===== config.mk =====
export PLATFORM = ihp-sg13g2
export DESIGN_NAME = pipe_stage_reg
export DESIGN_NICKNAME = d
export VERILOG_FILES = /design/src/rtl/pipe_stage_reg_pkg.sv /design/src/rtl/pipe_skid_entry.sv /design/src/rtl/pipe_stage_reg.sv
export SDC_FILE = /design/constraint.sdc
export NUM_CORES = 1
export LEC_CHECK = 0
export BUFFER_PORTS_ARGS = -buffer_cell sg13g2_buf_2
export CAP_MARGIN = 30
export CORE_MARGIN = 24
export CORE_UTILIZATION = 46
export CTS_BUF_LIST = sg13g2_buf_4
export DETAILED_ROUTE_END_ITERATION = 16
export HOLD_SLACK_MARGIN = 0.12
export PLACE_DENSITY = 0.86
export SYNTH_ARGS = -nofsm -noshare
export SYNTH_HDL_FRONTEND = slang
export SYNTH_HIERARCHICAL = 1
export SYNTH_SLANG_ARGS = --single-unit

===== constraint.sdc =====
create_clock -name clk -period 2.8 [get_ports clk]
set_clock_uncertainty 0.1 [all_clocks]
set_input_delay 0.28 -clock clk [delete_from_list [all_inputs] [get_ports clk]]
set_output_delay 0.28 -clock clk [all_outputs]
set_load 0.02 [all_outputs]

===== src/rtl/pipe_stage_reg_pkg.sv =====
`default_nettype none
// +----------------------------------------------------------------------+
// | pipe_stage_reg_pkg                                                    |
// | Shared CPU payload layout, per-stage keep masks, entry operations.    |
// | Rev 1.0                                                               |
// +----------------------------------------------------------------------+
package pipe_stage_reg_pkg;

  localparam int PAYLOAD_W = 128;

  // Payload field layout as packed by the calling stage.
  localparam int PC8_LSB   = 0;
  localparam int PC8_W     = 32;
  localparam int INSTR_LSB = 32;
  localparam int INSTR_W   = 32;
  localparam int CAUSE_LSB = 64;
  localparam int CAUSE_W   = 5;
  localparam int WA_LSB    = 69;
  localparam int WA_W      = 5;

  typedef enum logic [1:0] {
    ENT_HOLD   = 2'd0,
    ENT_LOAD   = 2'd1,
    ENT_DROP   = 2'd2,
    ENT_BUBBLE = 2'd3
  } entry_op_e;

  function automatic logic [PAYLOAD_W-1:0] field_mask(input int lsb, input int width);
    logic [PAYLOAD_W-1:0] m;
    m = '0;
    for (int i = 0; i < PAYLOAD_W; i++) begin
      if (i >= lsb && i < lsb + width) m[i] = 1'b1;
    end
    return m;
  endfunction

  localparam logic [PAYLOAD_W-1:0] KEEP_NONE      = '0;
  localparam logic [PAYLOAD_W-1:0] KEEP_PC8       = field_mask(PC8_LSB, PC8_W);
  localparam logic [PAYLOAD_W-1:0] KEEP_PC8_CAUSE = field_mask(PC8_LSB, PC8_W)
                                                  | field_mask(CAUSE_LSB, CAUSE_W);

endpackage
`default_nettype wire


===== src/rtl/pipe_skid_entry.sv =====
`default_nettype none
// +----------------------------------------------------------------------+
// | pipe_skid_entry                                                       |
// | One valid+data storage entry driven by a load/drop/bubble command.    |
// | Rev 1.0                                                               |
// +----------------------------------------------------------------------+
module pipe_skid_entry
  import pipe_stage_reg_pkg::*;
#(
  parameter int DW = 128
) (
  input  logic          clk,
  input  logic          rst,
  input  entry_op_e     op,
  input  logic [DW-1:0] d,
  output logic          valid,
  output logic [DW-1:0] data
);

  logic          valid_d;
  logic          valid_q;
  logic [DW-1:0] data_d;
  logic [DW-1:0] data_q;

  always_comb begin
    valid_d = valid_q;
    data_d  = data_q;
    case (op)
      ENT_LOAD: begin
        valid_d = 1'b1;
        data_d  = d;
      end
      ENT_DROP: valid_d = 1'b0;
      // Bubble: invalid, but the payload still carries the kept bits.
      ENT_BUBBLE: begin
        valid_d = 1'b0;
        data_d  = d;
      end
      default: ;
    endcase
  end

  always_ff @(posedge clk or posedge rst) begin
    if (rst) begin
      valid_q <= 1'b0;
      data_q  <= '0;
    end else begin
      valid_q <= valid_d;
      data_q  <= data_d;
    end
  end

  assign valid = valid_q;
  assign data  = data_q;

endmodule
`default_nettype wire


===== src/rtl/pipe_stage_reg.sv =====
`default_nettype none
// +----------------------------------------------------------------------+
// | pipe_stage_reg                                                        |
// | Generic valid/ready pipeline register with optional skid entry,       |
// | mask-preserving flush and saturating stall counter.                   |
// | Rev 1.0                                                               |
// +----------------------------------------------------------------------+
module pipe_stage_reg
  import pipe_stage_reg_pkg::*;
#(
  parameter int            DW        = 128,
  parameter logic [DW-1:0] KEEP_MASK = '0,
  parameter int            SKID      = 0,
  parameter int            CNT_W     = 16
) (
  input  logic             clk,
  input  logic             rst,
  input  logic             in_valid,
  output logic             in_ready,
  input  logic [DW-1:0]    in_data,
  output logic             out_valid,
  input  logic             out_ready,
  output logic [DW-1:0]    out_data,
  input  logic             flush,
  output logic [CNT_W-1:0] stall_cnt,
  input  logic             stall_clr
);

  localparam logic [CNT_W-1:0] CNT_MAX = '1;

  entry_op_e     main_op;
  logic [DW-1:0] main_d;
  logic          main_valid;
  logic [DW-1:0] main_data;
  logic          main_consume;
  logic          accept;

  assign main_consume = main_valid && out_ready;
  assign accept       = in_valid && in_ready;

  pipe_skid_entry #(.DW(DW)) u_main (
    .clk   (clk),
    .rst   (rst),
    .op    (main_op),
    .d     (main_d),
    .valid (main_valid),
    .data  (main_data)
  );

  generate
    if (SKID != 0) begin : g_skid
      entry_op_e     skid_op;
      logic          skid_valid;
      logic [DW-1:0] skid_data;
      logic          skid_valid_d;
      logic          ready_d;
      logic          ready_q;

      pipe_skid_entry #(.DW(DW)) u_skid (
        .clk   (clk),
        .rst   (rst),
        .op    (skid_op),
        .d     (in_data),
        .valid (skid_valid),
        .data  (skid_data)
      );

      always_comb begin
        main_op = ENT_HOLD;
        main_d  = in_data;
        skid_op = ENT_HOLD;
        if (flush) begin
          main_op = ENT_BUBBLE;
          main_d  = in_data & KEEP_MASK;
          skid_op = ENT_DROP;
        end else if (main_consume && skid_valid) begin
          main_op = ENT_LOAD;
          main_d  = skid_data;
          skid_op = ENT_DROP;
        end else if (accept && (!main_valid || main_consume)) begin
          main_op = ENT_LOAD;
        end else if (accept) begin
          skid_op = ENT_LOAD;
        end else if (main_consume) begin
          main_op = ENT_DROP;
        end
      end

      // Ready tracks the next-cycle skid occupancy so out_ready never reaches in_ready.
      always_comb begin
        skid_valid_d = skid_valid;
        if (skid_op == ENT_LOAD)      skid_valid_d = 1'b1;
        else if (skid_op == ENT_DROP) skid_valid_d = 1'b0;
        ready_d = !skid_valid_d;
      end

      always_ff @(posedge clk or posedge rst) begin
        if (rst) ready_q <= 1'b0;
        else     ready_q <= ready_d;
      end

      assign in_ready = ready_q && !flush;
    end else begin : g_single
      always_comb begin
        main_op = ENT_HOLD;
        main_d  = in_data;
        if (flush) begin
          main_op = ENT_BUBBLE;
          main_d  = in_data & KEEP_MASK;
        end else if (accept) begin
          main_op = ENT_LOAD;
        end else if (main_consume) begin
          main_op = ENT_DROP;
        end
      end

      assign in_ready = (!main_valid || out_ready) && !flush && !rst;
    end
  endgenerate

  logic [CNT_W-1:0] cnt_d;
  logic [CNT_W-1:0] cnt_q;

  always_comb begin
    cnt_d = cnt_q;
    if (stall_clr)                                   cnt_d = '0;
    else if (main_valid && !out_ready && cnt_q != CNT_MAX) cnt_d = cnt_q + CNT_W'(1);
  end

  always_ff @(posedge clk or posedge rst) begin
    if (rst) cnt_q <= '0;
    else     cnt_q <= cnt_d;
  end

  assign out_valid = main_valid;
  assign out_data  = main_data;
  assign stall_cnt = cnt_q;

endmodule
`default_nettype wire


==> results of run 1 <==
## area by class of cell
type                       count  area, sq um
multi-input combinational    336         4260
sequential                   145         7100
clock buffer                  49          711
fill                        1073         8390
clock inverter                15         81.6
inverter                       6         32.7
timing repair buffer         479         5180
## where the power goes
| group | total, uW | switching (uW) | internal, uW |
|---|---|---|---|
| Clock | 1210 | 553 | 654 |
| Combinational | 731 | 333 | 399 |
| Sequential | 3060 | 63.5 | 3000 |
## registers in the layout, indices dropped and copies added (netlist names)
name          flops
u_main/data     128
stall_cnt        16
u_main/valid      1
## timing repair
item / in CTS / in global routing
hold endpoints to repair: 137 / 0
hold buffers: 131 / 0
setup endpoints to repair: 0 / 0
setup buffers: 0 / 0
## through the flow
stage / hold slack [ns] / area (sq um)
3_5_place_dp: 0.209 / 14400
4_1_cts: 0.146 / 17400
2_1_floorplan: 0.244 / 12100
6_report: 0.164 / 17400
5_1_grt: 0.149 / 17400
3_3_place_gp: 0.208 / 14400
## per-layer routing
metal	vias to the layer above	global-route usage, %
Metal5	-	0
Metal2	2883	27.4
Metal3	202	15.5
Metal1	2888	-
Metal4	0	0.481
## placed cells by master, fill, tap and decap left out, types with 5 or more instances in the layout
master         count
nor2_1            10
a21oi_1           13
mux2_1           130
buf_4             50
dfrbpq_1         145
nor3_1             7
dlygate4sd3_1    131
buf_2            280
buf_1             67
nor2b_1          137
nand2_1            6
o21ai_1            5
nand3_1            7
inv_1             21
## logic make-up after synthesis
| family | after synthesis |
|---|---|
| multiplexers | 130 |
| AO/OA/AOI/OAI | 21 |
| AND/OR/NAND/NOR | 185 |
| buffers and inverters | 37 |
| flip-flops | 145 |
## final timing paths
path / from / end / cells after the start
max: out_ready / u_main/data[34] / 9
min: rst / stall_cnt[10] / 2
max reg2reg: u_main/valid / u_main/data[34] / 7
min reg2reg: u_main/data[9] / u_main/data[9] / 1
max in group asynchronous: rst / u_main/data[101] / 5
min in group clk: u_main/data[9] / u_main/data[9] / 1
## critical path, stage by stage
cell and delay (ns):
dlygate4sd3_1 0.35, buf_2 0.09, nor2b_1 0.07, nor3_1 0.18, a21o_1 0.31, buf_4 0.20, buf_1 0.20, buf_1 0.26
mux2_1 0.21
## synthesized netlist by cell type, drive strengths merged, types with 2 or more instances
| master | count | area, sq um |
|---|---|---|
| nor2b | 137 | 1240 |
| nand3 | 7 | 63.5 |
| nand4 | 2 | 21.8 |
| and2 | 3 | 27.2 |
| buf | 31 | 744 |
| nand2 | 6 | 43.5 |
| nor2 | 10 | 72.6 |
| nor3 | 7 | 63.5 |
| nor4 | 3 | 43.5 |
| and4 | 2 | 29.0 |
| dfrbpq | 145 | 7100 |
| inv | 6 | 32.7 |
| or2 | 4 | 38.1 |
| a221oi | 2 | 29.0 |
| mux2 | 130 | 2360 |
| o21ai | 5 | 45.4 |
| a21oi | 13 | 118 |
| and3 | 2 | 25.4 |
==> flow_summary_export.csv, run 1 <==
group,metric,value,unit
sta,worst_pin_slew,0.456,ns
sta,timing.final.crit_share,70.3,%
finish,nNetsFinal,1151,
clocking,cts_inserted_buffers,49,
placed_design,dp_cells,835,
sta,drv_fanout,1,
routing,drc,0,
clocking,clk_path_buf_depth,3,
critical_path,critPathKind,"input pin to flip-flop",
power_and_ir_drop,vdd_drop_max,2890,uV
global_route,grt_overflow_total,0,
logic_synthesis,synth_compound_area_share,1.69,%
critical_path,start_kind,"input pin",
sta,max_freq,0.508,GHz
worst_hold_path,min_path_type,"input pin to async pin",
placed_design,dp_hpwl,23400,um
global_route,grt_max_degree,17,
routing,drtIter0Drc,416,
critical_path,crit_fanout,8,
logic_synthesis,netlist_area,0.0121,sq mm
sta,setup_viol_count_final,0,
die,row_count,42,
global_route,grt_usage,10.5,%
outcome,violations,"max-fanout violations",
logic_synthesis,syn_area_per_cell,23.4,sq um
sta,worst_slack,0.830,ns
global_route,antenna_found_initial,0,
die,core-area,0.0258,sq mm
sta,max_slew_margin,81.8,%
power_and_ir_drop,power_density,288,mW/mm^2
clocking,root_buffer,"buf_4",
routing,postRouteAntennaNets,0,
logic_synthesis,synth_comb_area_leader,"multiplexers",
clocking,tritoncts,"built",
sta,finalMaxSlewViolations,0,
clocking,postCtsResizedCells,0,
logic_synthesis,yosysWarnings,4,
logic_synthesis,synth.distinct_cells,26,
die,start_util,47.1,%
sta,hold_viol_final,0,
clocking,clkLatencyLatePin,0.39,ns
routing,wire_per_inst,34.4,um
die,die_area,0.0443,sq mm
logic_synthesis,yosys-mux-area-fraction,19.4,%
logic_synthesis,synthCells,518,
finish,drive_gt1_share,32.2,%
sta,fin_crit,1.97,ns
power_and_ir_drop,power,5000,uW
critical_path,critical_path_required,2.97,ns
outcome,status,"finished with violations",
routing,route.metal4.wl,1590,um
routing,dr_wl_metal3,14900,um
global_route,grt_pass1_vias,6255,
routing,wl_metal2,18900,um
logic_synthesis,synthFlopType,"dfrbpq_1",
logic_synthesis,syn-num-nets,652,
critical_path,worst_setup_path_end_kind,"flip-flop",
logic_synthesis,yosysSeqAreaShare,58.5,%
finish,finalNonFillerCells,1030,
flow_run,max-cap-violations,0,
power_and_ir_drop,power.leakage,0.701,uW
sta,fin_tns_setup,0,ns
sta,rsz0062_at_grt,"false",
placed_design,place_ws,0.763,ns
finish,utilization,67.4,%
die,dieWidth,210,um
routing,vias_per_cell,5.80,
routing,dr.pass1.iters,4,
global_route,grt_pass1_wl,51500,um
clocking,cts_sinks,145,
critical_path,cp.arrival,2.14,ns
routing,postRouteWirelength,35400,um
die,nWellTaps,0,
die,ios,280,
placed_design,globalplace.congestion,0.609,
clocking,h-tree-depth,5,
routing,highest_layer,"Metal4",
finish,antenna_cells,0,
critical_path,r2r_slack,0.89,ns
routing,dr_total_vias,5973,
logic_synthesis,post_synth_and_or_nand_nor_area_fraction,13.9,%
logic_synthesis,synthXorXnorAreaFrac,0,%
clocking,clk_pin_slew,0.04,ns
placed_design,io_buffers,279,
die,chipHeight,210,um
finish,syn_to_final_growth,43.1,%
logic_synthesis,synth_seq_cells,145,
(Power assumes the default switching activity.)
==> run 2: changes to the inputs <==
==> constraint.sdc (replaced) <==
create_clock -name clk -period 1.63 [get_ports clk]
set_clock_uncertainty 0.1 [all_clocks]
set_input_delay 0.163 -clock clk [delete_from_list [all_inputs] [get_ports clk]]
set_output_delay 0.163 -clock clk [all_outputs]
set_load 0.02 [all_outputs]
==> flow_summary_export.csv, run 2 (synthesis results as in run 1) <==
group,metric,value,unit
routing,dr_wl_metal3,14500,um
finish,drive_gt1_share,32.1,%
sta,holdWs,0.137,ns
die,nWellTaps,0,
global_route,grt_overflow_total,0,
critical_path,start_kind,"flip-flop",
flow_run,max-cap-violations,0,
global_route,grt_pass1_vias,6232,
sta,max_freq,0.644,GHz
finish,largest_reg_flops,128,
sta,worst_pin_slew,0.380,ns
placed_design,io_buffers,279,
sta,fin_tns_setup,0,ns
routing,dr.pass1.iters,4,
global_route,grt_usage,10.5,%
critical_path,critical_path_required,1.80,ns
routing,wl_metal2,19700,um
die,ios,280,
finish,final_cell_mix,"282 x buf_2, 145 x dfrbpq_1, 144 x dlygate4sd3_1",
clocking,clkLatencyLatePin,0.39,ns
critical_path,critPathKind,"flip-flop to flip-flop",
finish,fill_cells,1070,
die,dieWidth,210,um
outcome,violations,"max-fanout violations",
critical_path,crit_fanout,8,
routing,dr_total_vias,5898,
sta,drv_fanout,1,
worst_hold_path,min_path_type,"input pin to async pin",
clocking,cts_sinks,145,
power_and_ir_drop,vdd_drop_max,4370,uV
sta,finalMaxSlewViolations,0,
sta,max_slew_margin,84.8,%
finish,syn_to_final_growth,45.6,%
finish,seq_area,0.00710,sq mm
die,die_area,0.0443,sq mm
routing,postRouteAntennaNets,0,
finish,antenna_cells,0,
routing,postRouteWirelength,35400,um
placed_design,globalplace.congestion,0.630,
die,chipHeight,210,um
critical_path,worst_setup_path_end_kind,"flip-flop",
outcome,status,"finished with violations",
power_and_ir_drop,power_density,487,mW/mm^2
sta,timing.final.crit_share,95.3,%
clocking,root_buffer,"buf_4",
routing,route.metal4.wl,1150,um
global_route,grt_pass1_wl,51400,um
sta,fin_crit,1.55,ns
global_route,grt_max_degree,17,
finish,multi_input_area,0.00426,sq mm
die,start_util,47.1,%
clocking,h-tree-depth,5,
placed_design,dp_hpwl,23000,um
routing,highest_layer,"Metal5",
sta,setup_viol_count_final,0,
clocking,clk_pin_slew,0.04,ns
clocking,tritoncts,"built",
clocking,clk_path_buf_depth,3,
routing,vias_per_cell,5.61,
critical_path,cp.arrival,1.72,ns
clocking,cts_inserted_buffers,49,
global_route,antenna_found_initial,0,
routing,wire_per_inst,33.6,um
die,core-area,0.0258,sq mm
finish,nNetsFinal,1172,
routing,drc,0,
power_and_ir_drop,power.leakage,0.680,uW
finish,final_common_cell,"buf_2",
sta,hold_viol_final,0,
sta,rsz0062_at_grt,"false",
routing,drtIter0Drc,333,
die,row_count,42,
-- run 2: through the flow --
stage          area [sq um]  total power [uW]  std cells  setup slack [ns]  util (%)
6_report              17700              8610       1051            0.0766      68.6
5_1_grt               17700              8900       1051            0.0146      68.6
4_1_cts               17700              8570       1051            0.0287      68.6
3_5_place_dp          14500              6330        843            0.0461      56.4
3_3_place_gp          14500              6310        843             0.107      56.4
2_1_floorplan         12100              5940        518            0.0301         -
-- run 2: repair_timing --
action,CTS,global route
setup buffers,0,0
endpoints found under the setup margin,0,38
gates resized for setup,0,1
hold buffers,144,0
endpoints found under the hold margin,140,0
-- run 2: worst paths after layout --
kind | startpoint | end | slack [ns] | cells after the start
max in group asynchronous | rst | u_main/data[90] | 0.96 | 4
hold reg to reg | u_main/data[48] | u_main/data[48] | 0.22 | 1
min in group clk | flush | u_main/data[13] | 0.17 | 4
hold / removal | rst | u_main/data[29] | 0.14 | 3
setup / recovery | u_main/valid | u_main/data[109] | 0.08 | 7
setup reg to reg | u_main/valid | u_main/data[109] | 0.08 | 7
-- run 2: routing by layer --
layer / vias up / track usage, %
Metal5: - / 0
Metal4: 3 / 0.550
Metal3: 152 / 15.4
Metal2: 2823 / 27.6
Metal1: 2920 / -
-- run 2: cell type report --
| class | instances | area share, % |
|---|---|---|
| repair buffers | 500 | 31.0 |
| inverters | 6 | 0.195 |
| flip-flops and latches | 145 | 40.2 |
| clock buffers | 49 | 4.03 |
| clock inverters | 15 | 0.462 |
| multi-input cells | 336 | 24.1 |
-- run 2: worst max-delay path: stages (launching register included) --
cell      delay (ns)
dfrbpq_1        0.22
nor2b_1         0.13
nor3_1          0.15
a21o_2          0.20
buf_8           0.11
buf_8           0.09
buf_1           0.20
mux2_1          0.22
-- run 2: report_power, final --
part           internal [uW]  switching (uW)
Clock                   1120             947
Combinational            709             569
Sequential              5150             109
==> run 3: changes to the inputs <==
--- a/config.mk
+++ b/config.mk
@@ -5,14 +5,15 @@
 export SDC_FILE = /design/constraint.sdc
 export NUM_CORES = 1
 export LEC_CHECK = 0
+export ABC_AREA = 1
 export BUFFER_PORTS_ARGS = -buffer_cell sg13g2_buf_2
 export CAP_MARGIN = 30
 export CORE_MARGIN = 24
-export CORE_UTILIZATION = 46
+export CORE_UTILIZATION = 57
 export CTS_BUF_LIST = sg13g2_buf_4
 export DETAILED_ROUTE_END_ITERATION = 16
 export HOLD_SLACK_MARGIN = 0.12
-export PLACE_DENSITY = 0.86
+export PLACE_DENSITY = 0.95
 export SYNTH_ARGS = -nofsm -noshare
 export SYNTH_HDL_FRONTEND = slang
 export SYNTH_HIERARCHICAL = 1
==> constraint.sdc (replaced) <==
create_clock -name clk -period 1.98 [get_ports clk]
set_clock_uncertainty 0.1 [all_clocks]
set_input_delay 0.198 -clock clk [delete_from_list [all_inputs] [get_ports clk]]
set_output_delay 0.198 -clock clk [all_outputs]
set_load 0.02 [all_outputs]
==> flow_summary_export.csv, run 3 <==
group,metric,value,unit
sta,max_slew_margin,89.3,%
placed_design,io_buffers,279,
sta,hold_viol_final,0,
sta,fin_crit,1.91,ns
critical_path,worst_setup_path_end_kind,"flip-flop",
sta,drv_fanout,1,
clocking,cts_sinks,145,
power_and_ir_drop,power.leakage,0.483,uW
logic_synthesis,yosysWarnings,4,
global_route,grt_usage,13.4,%
critical_path,path_cells,"nand2_2 > nor3_2 > nand4_1 > nor3_2 > nand4_1 > nor3_2 > nand3_1 > nand2_2 > nand2_2 > buf_4 > nand2_1 > nand2_1",
power_and_ir_drop,internal_power,5650,uW
global_route,grt_pass1_vias,7793,
routing,postRouteAntennaNets,0,
critical_path,path_buf_inv,1,
power_and_ir_drop,vdd_drop_max,5940,uV
clocking,h-tree-depth,5,
power_and_ir_drop,swShare,21.2,%
routing,dr.pass1.iters,4,
die,die_area,0.0416,sq mm
power_and_ir_drop,switchingPower,1520,uW
finish,drive_gt1_share,40.1,%
die,row_count,40,
logic_synthesis,syn-num-nets,959,
routing,drc,0,
worst_hold_path,worstHoldPathCells,5,
critical_path,r2r-end,"stall_cnt[9]",
logic_synthesis,synth.distinct_cells,20,
critical_path,crit_fanout,7,
die,dieWidth,204,um
logic_synthesis,synthTopCellsByArea,"dfrbpq_1 51%, nand2_2 16%, nand2_1 12%",
finish,antenna_cells,0,
routing,vias_per_cell,5.85,
power_and_ir_drop,combPwrFrac,15.2,%
routing,route.metal4.wl,3100,um
clocking,clkLatencyLatePin,0.40,ns
routing,wire_per_inst,31.4,um
finish,final_common_cell,"buf_2",
global_route,antenna_found_initial,0,
power_and_ir_drop,power_density,375,mW/mm^2
critical_path,worstRegToRegCells,12,
routing,dr_total_vias,7978,
critical_path,slowest_stage,"dfrbpq_2",
die,ios,280,
critical_path,max_stage_delay,0.22,ns
finish,nNetsFinal,1484,
finish,final_cell_mix,"286 x buf_2, 220 x nand2_1, 203 x nand2_2",
sta,setup_viol_count_final,0,
sta,worst_pin_slew,0.268,ns
critical_path,critPathKind,"flip-flop to flip-flop",
die,start_util,58.8,%
critical_path,start_kind,"flip-flop",
routing,wl_metal2,23000,um
worst_hold_path,worstHoldStart,"flush",
logic_synthesis,synth_top_area_share,51.2,%
worst_hold_path,min_path_type,"input pin to flip-flop",
flow_run,max-cap-violations,0,
power_and_ir_drop,p_clk_share,24.5,%
clocking,clk_pin_slew,0.04,ns
critical_path,reg2reg_from,"stall_cnt[1]",
global_route,grt_pass1_wl,62200,um
outcome,status,"finished with violations",
clocking,cts_inserted_buffers,49,
routing,dr_wl_metal3,16500,um
logic_synthesis,netlist_top_cells_count,"220 x nand2_1, 203 x nand2_2, 145 x dfrbpq_1",
global_route,grt_overflow_total,0,
critical_path,r2r_slack,0.07,ns
routing,postRouteWirelength,42800,um
power_and_ir_drop,pwr-share-seq,60.3,%
logic_synthesis,yosysTopAreaCell,"dfrbpq_1",
critical_path,critical_path_required,2.15,ns
clocking,clk_path_buf_depth,3,
logic_synthesis,synthCells,825,
critical_path,cp.arrival,2.09,ns
critical_path,critPathTopFamily,"simple AND/OR/NAND/NOR gates",
finish,final_area,0.0191,sq mm
sta,finalMaxSlewViolations,0,
worst_hold_path,holdPathEnd,"u_main/data[11]",
sta,max_freq,0.522,GHz
global_route,busiest_layer,"Metal2",
placed_design,place_area,0.0160,sq mm
finish,largest_reg_flops,128,
clocking,tritoncts,"built",
global_route,grt_util_metal2,36.4,%
logic_synthesis,synthFlopType,"dfrbpq_1",
logic_synthesis,syn_area_per_cell,16.8,sq um
global_route,metal4_usage,0.875,%
logic_synthesis,netlist_area,0.0139,sq mm
placed_design,dp_hpwl,26200,um
global_route,grt_max_degree,17,
finish,utilization,81.0,%
logic_synthesis,synth_most_common_cell,"nand2_1",
die,chipHeight,204,um
die,core-area,0.0236,sq mm
global_route,gr-usage-metal3,18.4,%
finish,syn_to_final_growth,37.7,%
clocking,root_buffer,"buf_4",
sta,timing.final.crit_share,96.7,%
outcome,violations,"max-fanout violations",
critical_path,critPathLaunch,"stall_cnt[1]",
die,nWellTaps,0,
logic_synthesis,synth_seq_cells,145,
routing,drtIter0Drc,667,
placed_design,globalplace.congestion,0.593,
logic_synthesis,yosysSeqAreaShare,51.2,%
-- run 3: cell count changes in the layout (fill, tap and decap cells not counted), sizes merged, moves of 3 or more --
cell         change
nand3           +10
and2             -3
nand2          +417
dlygate4sd3      -9
o21ai            -4
a21oi           -11
nor2             +8
buf             +31
or2              -4
inv             +14
mux2           -130
nor3            +10
nor2b            -8
-- run 3: final cells by class --
class                   count  area [sq um]
clock buffers              49           711
clock inverters            15          81.6
fillers                   780          4470
inverters                  20           140
multi-input cells         612          5520
flip-flops and latches    145          7110
repair buffers            522          5560
-- run 3: layer usage --
metal | vias to the layer above | share of wire, %
Metal1 | 3705 | -
Metal2 | 3793 | 54
Metal3 | 463 | 39
Metal4 | 17 | 7.3
Metal5 | - | 0.16
-- run 3: how the worst max path moves through the flow --
| stage | to | slack [ns] | cells past startpoint |
|---|---|---|---|
| after floorplan | stall_cnt[14] | 0.21 | 12 |
| after global placement | stall_cnt[4] | 0.18 | 12 |
| after detailed placement | stall_cnt[2] | 0.08 | 12 |
| after CTS | stall_cnt[2] | 0.07 | 12 |
| after global routing | stall_cnt[12] | -0.07 | 11 |
| final | stall_cnt[9] | 0.07 | 12 |
-- run 3: worst min-delay path, stage by stage --
cell and delay (ns):
buf_2 0.09, buf_1 0.16, nor2b_1 0.06, nand2_1 0.05, nand2_2 0.04
-- run 3: metrics by stage --
stage,hold slack [ns],setup TNS [ns],worst slack (ns),instances,power (uW)
final,0.140,0,0.0655,1363,7170
after global routing,0.131,-0.656,-0.0653,1363,7400
after CTS,0.122,0,0.0695,1354,7060
after detailed placement,0.178,0,0.0772,1155,5220
after global placement,0.175,0,0.184,1155,5190
after floorplan,0.223,0,0.213,825,4920
-- run 3: kinds of logic (layout without fill, tap and decap cells) --
logic type      count (synthesis)  in the layout  synth area share [%]
compound gates                  3              3                 0.196
buf+inv                        68            606                  9.07
simple gates                  609            609                  39.6
flops                         145            145                  51.2
-- run 3: repair_timing --
item,in CTS,in global routing
gates resized for setup,0,5
hold endpoints to repair,143,0
endpoints found under the setup margin,0,23
hold buffers,135,0
setup buffers,0,9
-- run 3: power groups by stage --
stage	Combinational [uW]	Clock [uW]	Sequential [uW]
6_report	1090	1760	4330
5_1_grt	1150	1910	4340
4_1_cts	1030	1720	4320
3_5_place_dp	864	0	4360
3_3_place_gp	844	0	4350
2_1_floorplan	450	0	4470
